$ cat src/rtl/el2_ahbl_systick.sv
// el2_ahbl_systick: AHB-Lite slave SysTick timer (CTRL/LOAD/VAL/CALIB), zero wait states.
// Build option: define SYSTICK_CALIB_EN to report NOREF=1, SKEW=0 and CALIB_TENMS in CALIB;
// with it undefined CALIB reads as zero and CALIB_TENMS has no effect.
module el2_ahbl_systick #(
  parameter logic [23:0] CALIB_TENMS = 24'd1000000
) (
  input  logic        HCLK,
  input  logic        HRESET,
  input  logic        HSEL,
  input  logic [31:0] HADDR,
  input  logic [1:0]  HTRANS,
  input  logic        HWRITE,
  input  logic [2:0]  HSIZE,
  input  logic [31:0] HWDATA,
  input  logic        HREADY,
  output logic        HREADYOUT,
  output logic [31:0] HRDATA,
  output logic        HRESP,
  input  logic [23:0] SYSTICKCLKDIV,
  output logic        IRQ
);

  localparam logic [1:0] REG_CTRL  = 2'd0;
  localparam logic [1:0] REG_LOAD  = 2'd1;
  localparam logic [1:0] REG_VAL   = 2'd2;
  localparam logic [1:0] REG_CALIB = 2'd3;

  logic        addr_accept;
  logic        dp_valid;
  logic        dp_write;
  logic        dp_word;
  logic [1:0]  dp_addr;

  logic        ctrl_enable;
  logic        ctrl_tickint;
  logic        ctrl_clksrc;
  logic        count_flag;
  logic        irq_q;
  logic [23:0] load_q;
  logic [23:0] val_q;
  logic [23:0] val_d;
  logic [23:0] presc_q;
  logic [23:0] presc_d;

  logic        wr_en;
  logic        wr_ctrl;
  logic        wr_load;
  logic        wr_val;
  logic        rd_active;
  logic        rd_ctrl;
  logic        tick;
  logic        count_en;
  logic        flag_set;
  logic        flag_d;
  logic        tickint_d;
  logic [31:0] ctrl_word;
  logic [31:0] calib_word;
  logic        unused_inputs;

  assign HREADYOUT = 1'b1;
  assign HRESP     = 1'b0;
  assign IRQ       = irq_q;

  assign addr_accept = HSEL & HREADY & HTRANS[1];

  // Capture the accepted address phase so the next cycle can act as its data phase.
  always_ff @(posedge HCLK or posedge HRESET) begin
    if (HRESET) begin
      dp_valid <= 1'b0;
      dp_write <= 1'b0;
      dp_word  <= 1'b0;
      dp_addr  <= 2'd0;
    end else begin
      dp_valid <= addr_accept;
      dp_write <= HWRITE;
      dp_word  <= (HSIZE == 3'b010);
      dp_addr  <= HADDR[3:2];
    end
  end

  assign wr_en     = dp_valid & dp_write & dp_word;
  assign wr_ctrl   = wr_en & (dp_addr == REG_CTRL);
  assign wr_load   = wr_en & (dp_addr == REG_LOAD);
  assign wr_val    = wr_en & (dp_addr == REG_VAL);
  assign rd_active = dp_valid & ~dp_write;
  assign rd_ctrl   = rd_active & (dp_addr == REG_CTRL);

  assign tick      = ctrl_enable & (presc_q == SYSTICKCLKDIV);
  assign count_en  = ctrl_enable & (ctrl_clksrc ? tick : 1'b1);
  assign flag_set  = count_en & (val_q == 24'd1);
  assign tickint_d = wr_ctrl ? HWDATA[1] : ctrl_tickint;

  // Prescaler runs only while enabled and wraps to zero on reaching SYSTICKCLKDIV.
  always_comb begin
    presc_d = 24'd0;
    if (ctrl_enable && !tick) begin
      presc_d = presc_q + 24'd1;
    end
  end

  // Counter and flag next state: a VAL write beats counting, a fresh 1->0 set beats a read-clear.
  always_comb begin
    val_d  = val_q;
    flag_d = count_flag;
    if (wr_val) begin
      val_d  = 24'd0;
      flag_d = 1'b0;
    end else begin
      if (count_en) begin
        val_d = (val_q == 24'd0) ? load_q : (val_q - 24'd1);
      end
      flag_d = flag_set | (count_flag & ~rd_ctrl);
    end
  end

  // Architectural registers; IRQ is registered from the next-state flag so it tracks it exactly.
  always_ff @(posedge HCLK or posedge HRESET) begin
    if (HRESET) begin
      ctrl_enable  <= 1'b0;
      ctrl_tickint <= 1'b0;
      ctrl_clksrc  <= 1'b0;
      load_q       <= 24'd0;
      val_q        <= 24'd0;
      presc_q      <= 24'd0;
      count_flag   <= 1'b0;
      irq_q        <= 1'b0;
    end else begin
      if (wr_ctrl) begin
        ctrl_enable <= HWDATA[0];
        ctrl_clksrc <= HWDATA[2];
      end
      ctrl_tickint <= tickint_d;
      if (wr_load) begin
        load_q <= HWDATA[23:0];
      end
      val_q      <= val_d;
      presc_q    <= presc_d;
      count_flag <= flag_d;
      irq_q      <= flag_d & tickint_d;
    end
  end

  assign ctrl_word = {15'd0, count_flag, 13'd0, ctrl_clksrc, ctrl_tickint, ctrl_enable};

`ifdef SYSTICK_CALIB_EN
  assign calib_word = {1'b1, 1'b0, 6'd0, CALIB_TENMS};
`else
  assign calib_word = 32'h0000_0000;
`endif

  // Bus bits with no function in this slave, gathered so they are visibly intentional.
  assign unused_inputs = ^{HADDR[31:4], HADDR[1:0], HTRANS[0], HWDATA[31:24], CALIB_TENMS};

  // Read data is driven only during a read data phase and is zero otherwise.
  always_comb begin
    HRDATA = 32'd0;
    if (rd_active) begin
      case (dp_addr)
        REG_CTRL:  HRDATA = ctrl_word;
        REG_LOAD:  HRDATA = {8'd0, load_q};
        REG_VAL:   HRDATA = {8'd0, val_q};
        REG_CALIB: HRDATA = calib_word;
        default:   HRDATA = 32'd0;
      endcase
    end
  end

endmodule

$ cat config.mk
export PLATFORM = asap7
export DESIGN_NAME = el2_ahbl_systick
export DESIGN_NICKNAME = d
export VERILOG_FILES = /design/src/rtl/el2_ahbl_systick.sv
export SDC_FILE = /design/constraint.sdc
export NUM_CORES = 1
export LEC_CHECK = 0
export ABC_AREA = 0
export BUFFER_PORTS_ARGS = -buffer_cell BUFx2_ASAP7_75t_R
export CORE_UTILIZATION = 35
export CORNER = WC
export CTS_CLUSTER_DIAMETER = 40
export CTS_CLUSTER_SIZE = 30
export DETAILED_ROUTE_END_ITERATION = 8
export GPL_TIMING_DRIVEN = 0
export PLACE_DENSITY = 0.53
export SLEW_MARGIN = 40
export SYNTH_ARGS = -nofsm -noshare
export SYNTH_HDL_FRONTEND = slang
export SYNTH_SLANG_ARGS = --single-unit
$ cat constraint.sdc
# times in ps, capacitances in fF
create_clock -name HCLK -period 790 [get_ports HCLK]
set_clock_uncertainty 15 [all_clocks]
set_input_delay 158 -clock HCLK [delete_from_list [all_inputs] [get_ports HCLK]]
set_output_delay 158 -clock HCLK [all_outputs]
set_load 5 [all_outputs]
; ---- After elaboration in Yosys (flattened, before gate mapping)
; Index checks and enable logic that the tools add are counted.
[word_totals]
reg_bits = 82
latch_bits = 0
ramBits = 0
romBits = 0
inputBits = 98
output_inout_bits = 35
elab_cells = 51
mem_count = 0
[classes]
add_sub_neg = 2
mul = 0
div_mod_pow = 0
order_cmp = 0
n_eq_ne = 6
shift = 0
n_mux = 9
n_bitwise = 17
reduce_logical = 5
[op_table]
columns = op, n
row1 = $pmux W32 S4, 1
row2 = $mux W24, 4
row3 = $mux W32, 1
row4 = $add A24 B1 Y24 const B, 1
row5 = $eq A24 B1 Y1 const B, 1
row6 = $eq A24 B24 Y1, 1
row7 = $logic_not A24 Y1, 1
row8 = $sub A24 B1 Y24 const B, 1
row9 = $and A1 B1 Y1, 14
row10 = $eq A2 B2 Y1 const B, 2
row11 = $eq A3 B2 Y1 const B, 1
row12 = $mux W1, 3
row13 = $eq A2 B1 Y1 const B, 1
row14 = $logic_not A2 Y1, 1
row15 = $not A1 Y1, 2
row16 = $reduce_bool A2 Y1, 1
row17 = $logic_and A1 B1 Y1, 1
row18 = $logic_not A1 Y1, 1
row19 = $or A1 B1 Y1, 1

; ---- Depth between registers and ports, before layout
[logic_depth]
ltp_word = 8
mapped_depth = 8
ltp_nobuf = 6

; ---- Worst setup path before layout
; OpenSTA, ideal clock, no wires.
[synth_timing]
path_kind = flip-flop to flip-flop
from = register presc_q[0]
to = register presc_q[23]
setup_ps = 33.3
arrival_ps = 562.1
required_time_ps = 741.7
path_slack_ps = 179.6
path_stages_with_launch = 8
path_buffers = 1
synth_period_minus_slack_ps = 610.4
path_cell_list = DFFASRHQNx1 -> OR5x1 -> OR5x1 -> BUFx3 -> OR5x1 -> OR4x1 -> XOR2x2 -> AND2x4
[synth_via]
elab_chain_len = 5
word_cells_on_any_way = 6
classes_between = add/sub (1) / eq/ne (1) / mux (1) / bitwise (1) / reduce/logical (2)
[synth_rtl]
columns = element, line_no
row1 = "start, declared", 42  ; logic [23:0] presc_q;
row2 = "start signal, assigned", 137  ; presc_q <= presc_d;
row3 = branches (longest 4 deep; another with $add A24 B1 Y24), --
row4 = $mux W24 (*), 96  ; if (ctrl_enable && !tick) begin
row5 = via presc_d[23], 43  ; logic [23:0] presc_d;
; Mark *: on every way through the listed nets, which the timed path passes.
; A chain may end at the register's enable or synchronous reset.

; ---- Final worst setup path
[layout_timing]
from = register dp_addr[0]
to = output HRDATA[9]
[layout_via]
elab_chain_len = 3
word_cells_on_any_way = 6
classes_between = eq/ne (3) / mux (2) / reduce/logical (1)
[layout_rtl]
columns = element, line_no
row1 = "start, declared", 32  ; logic [1:0] dp_addr;
row2 = "start signal, assigned", 77  ; dp_addr <= HADDR[3:2];
row3 = "$eq A2 B2 Y1, or another cell as far along", 158  ; case (dp_addr)
row4 = $pmux W32 S4 (*), 158
row5 = $mux W32 (*), 157  ; if (rd_active) begin
row6 = "end, declared", 17  ; output logic [31:0] HRDATA,
; Every way passes the cells marked *; elsewhere a longest branch is shown, timed or not. The select of a mux whose other input is x is not followed.

==> impl_metrics.py <==
metrics = {
    "critical_path": {
        "critical_path_buf_inv_count": 4,
        "cp_top_family": "buffers and inverters",
        "slowest_stage": "DFFASRHQNx1",
        "cp_slowest_stage_delay_ps": 87,
        "critical_path_class": "flip-flop to primary output",
        "crit_chain": "BUFx2 > INVx1 > NAND2x1 > BUFx2 > OAI22x1 > AND2x2 > BUFx2",
        "crit-reg2reg-launch": "presc_q[0]$_DFF_PP0_",
        "critPathArrivalTime_ps": 508,
        "critPathLaunchType": "flip-flop",
        "worst_path_most_repeated_cell": "BUFx2",
        "cp-end-kind": "primary output",
        "reg2reg_to": "presc_q[23]$_DFF_PP0_",
        "ff2ff_path_depth": 7,
        "ff2ff_setup_slack_ps": 140,
        "crit_start": "dp_addr[0]$_DFF_PP0_",
        "path_max_fanout": 10,
        "worstPathRequired_ps": 617,
    },
    "power": {
        "power_switching_share": 0.3530,
        "power.switching_mw": 0.07747,
        "internal-power_mw": 0.1410,
        "p_leak_nw": 1027,
        "clockPowerShare": 0.292,
        "seqPwrFrac": 0.411,
        "pwr_density_cell_nw_per_um2": 2388,
        "p_comb_frac": 0.297,
        "peakVddDrop_mv": 0.7658,
    },
    "cts": {
        "clkLatencyLatePin_ps": 95,
        "clk_path_buf_depth": 2,
        "htreeDepth": 3,
        "hold_buffers": 0,
        "numClockSinks": 82,
        "cts_resized": 0,
        "cts_root_buf": "BUFx4",
        "cts_made_buffers": 9,
        "cts_tree": "done",
        "cts_setup_buffers": 0,
        "clkSlewWorstSetupHoldPaths_ps": 38,
    },
    "global_routing": {
        "grt_use_total": 0.07886,
        "grt_pass1_vias": 5377,
        "grt_remaining_overflow": 0,
        "grt_pass1_wl_mm": 2.800,
        "grt_max_degree": 24,
    },
    "yosys": {
        "synth_most_common_cell": "DFFASRHQNx1",
        "postSynthAreaPerCell_um2": 0.1410,
        "synth_xor_area_frac": 0.06565,
        "synth.distinct_cells": 31,
        "synthCells": 537,
        "synthTopCellsByCount": "DFFASRHQNx1 (82), NAND2x1 (71), AND3x1 (44)",
        "yosysSeqAreaShare": 0.4105,
        "syn_area_um2": 75.73,
        "yosys.area_share.simple": 0.2690,
        "synthArstFlopShare": 1.000,
        "yosysTopAreaCell": "DFFASRHQNx1",
        "synth-adder-area-share": 0,
        "synth_ff_type": "DFFASRHQNx1",
        "yosys-top-cells-area": "DFFASRHQNx1 (41%), NAND2x1 (8.2%), OAI22x1 (5.8%)",
        "synth_seq_cells": 82,
        "yosysTopAreaCellShare": 0.4105,
        "synth_compound_area_frac": 0.1995,
        "synth_comb_area_leader": "simple AND/OR/NAND/NOR gates",
        "yosys_warnings": 1,
    },
    "floorplanning": {
        "die_h_um": 16.71,
        "num_rows": 54,
        "coreArea_um2": 213.4,
        "die-area_um2": 279.2,
        "die_w_um": 16.71,
        "start_util": 0.3549,
        "ios": 133,
    },
    "timing": {
        "slew_headroom": 0.5327,
        "tightest_slew_ps": 149.6,
        "setup_viol": 0,
        "tns_ps": 0,
        "slew_violations": 0,
        "fmax_mhz": 1469,
        "period_needed_ps": 680.6,
        "rsz0062_at_grt": "no",
        "min_period_over_period": 0.8615,
        "hold_violations": 0,
    },
    "detailed_routing": {
        "vias_per_cell": 6.870,
        "drc": 0,
        "finalWirelength_mm": 1.828,
        "first_iter_violations": 149,
        "ant_nets": 0,
        "route.vias.total": 5764,
        "drt_pass1_iterations": 4,
        "wl_per_cell_um": 2.179,
    },
    "worst_hold_path": {
        "hold_path.class": "input port to flip-flop",
        "hold_end": "dp_addr[0]$_DFF_PP0_",
        "min_from": "HADDR[2]",
        "holdPathStages": 1,
    },
    "finish": {
        "drive_above_1_share": 0.3817,
        "layout.nets": 825,
        "diodes": 0,
        "area_growth_pct": 21.35,
        "fin_cells": 839,
    },
    "placed_design": {
        "gp_congestion": 0.5582,
        "dp_cells": 824,
        "io_buffers": 83,
        "hpwlAfterDp_mm": 1.401,
    },
    "run": {
        "max-cap-violations": 0,
    },
    "status": {
        "outcome": "finished clean",
    },
}
-- layer usage --
metal / vias up / wire length (um) / track usage
M1: 2163 / - / -
M2: 3200 / 745 / 0.1862
M3: 338 / 867 / 0.1527
M4: 63 / 150 / 0.02359
M5: 0 / 64 / 0.02386
M6: 0 / 0 / 0
M7: - / 0 / 0
-- cell type report --
class                           count  area [um2]
Buffer                             39       2.887
Clock buffer                       14       1.720
Clock inverter                      1     0.07290
Fill cell                        1128       121.5
Inverter                           28       1.268
Multi-Input combinational cell    386       40.44
Sequential cell                    82       31.08
Tap cell                          108       3.149
Tie cell                           92       4.024
Timing Repair Buffer               89       7.246
-- sequential cells by signal, summed over array words and instances (netlist names), 2 cells and up --
signal	flops
load_q	24
val_q	24
dp_addr	2
presc_q	24
-- power by group through the flow --
stage                     combinational (mW)  clock, mW  sequential [mW]
final                                 0.0651     0.0641           0.0902
after CTS                             0.0650     0.0656           0.0901
after detailed placement              0.0647          0           0.0922
after floorplan                       0.0533          0           0.0899
after global routing                  0.0683     0.0682           0.0911
after global placement                0.0627          0           0.0922
-- through the flow --
step	util	worst slack (ps)	hold slack [ps]	power (mW)	instance area [um2]
floorplan	-	179.6	77.41	0.1433	79.67
global placement	0.4165	73.85	84.59	0.1549	88.87
detailed placement	0.4223	147.2	85.51	0.1569	90.10
CTS	0.4307	101.5	39.67	0.2207	91.90
global route	0.4307	84.55	34.62	0.2275	91.90
finish	0.4307	109.4	43.15	0.2195	91.90
-- cell usage in the layout, fill, tap and decap left out, drive strengths merged, types with 2 or more instances in the layout --
cell type	n
AND2	41
AND3	44
AND4	19
AND5	8
AO21	28
AO32	6
AOI21	9
AOI211	2
BUF	142
DFFASRHQN	82
INV	29
NAND2	71
NOR2	5
OA21	41
OA211	9
OAI21	5
OAI22	30
OR2	12
OR3	12
OR4	5
OR5	5
TIEHI	83
TIELO	9
XNOR2	4
XOR2	27
-- how the worst max path moves through the flow --
stage	end	cells after the start
global placement	dp_addr[1]$_DFF_PP0_	2
floorplan	presc_q[23]$_DFF_PP0_	7
finish	HRDATA[9]	7
global route	HRDATA[11]	7
detailed placement	presc_q[23]$_DFF_PP0_	7
CTS	HRDATA[22]	7
-- logic make-up (layout without fill, tap and decap cells) --
family	after synthesis	count (layout)
AND/OR/NAND/NOR	223	223
other	2	92
buffers and inverters	67	171
flip-flops	82	82
XOR/XNOR	31	31
AO/OA/AOI/OAI	132	132
(Power assumes the default switching activity.)
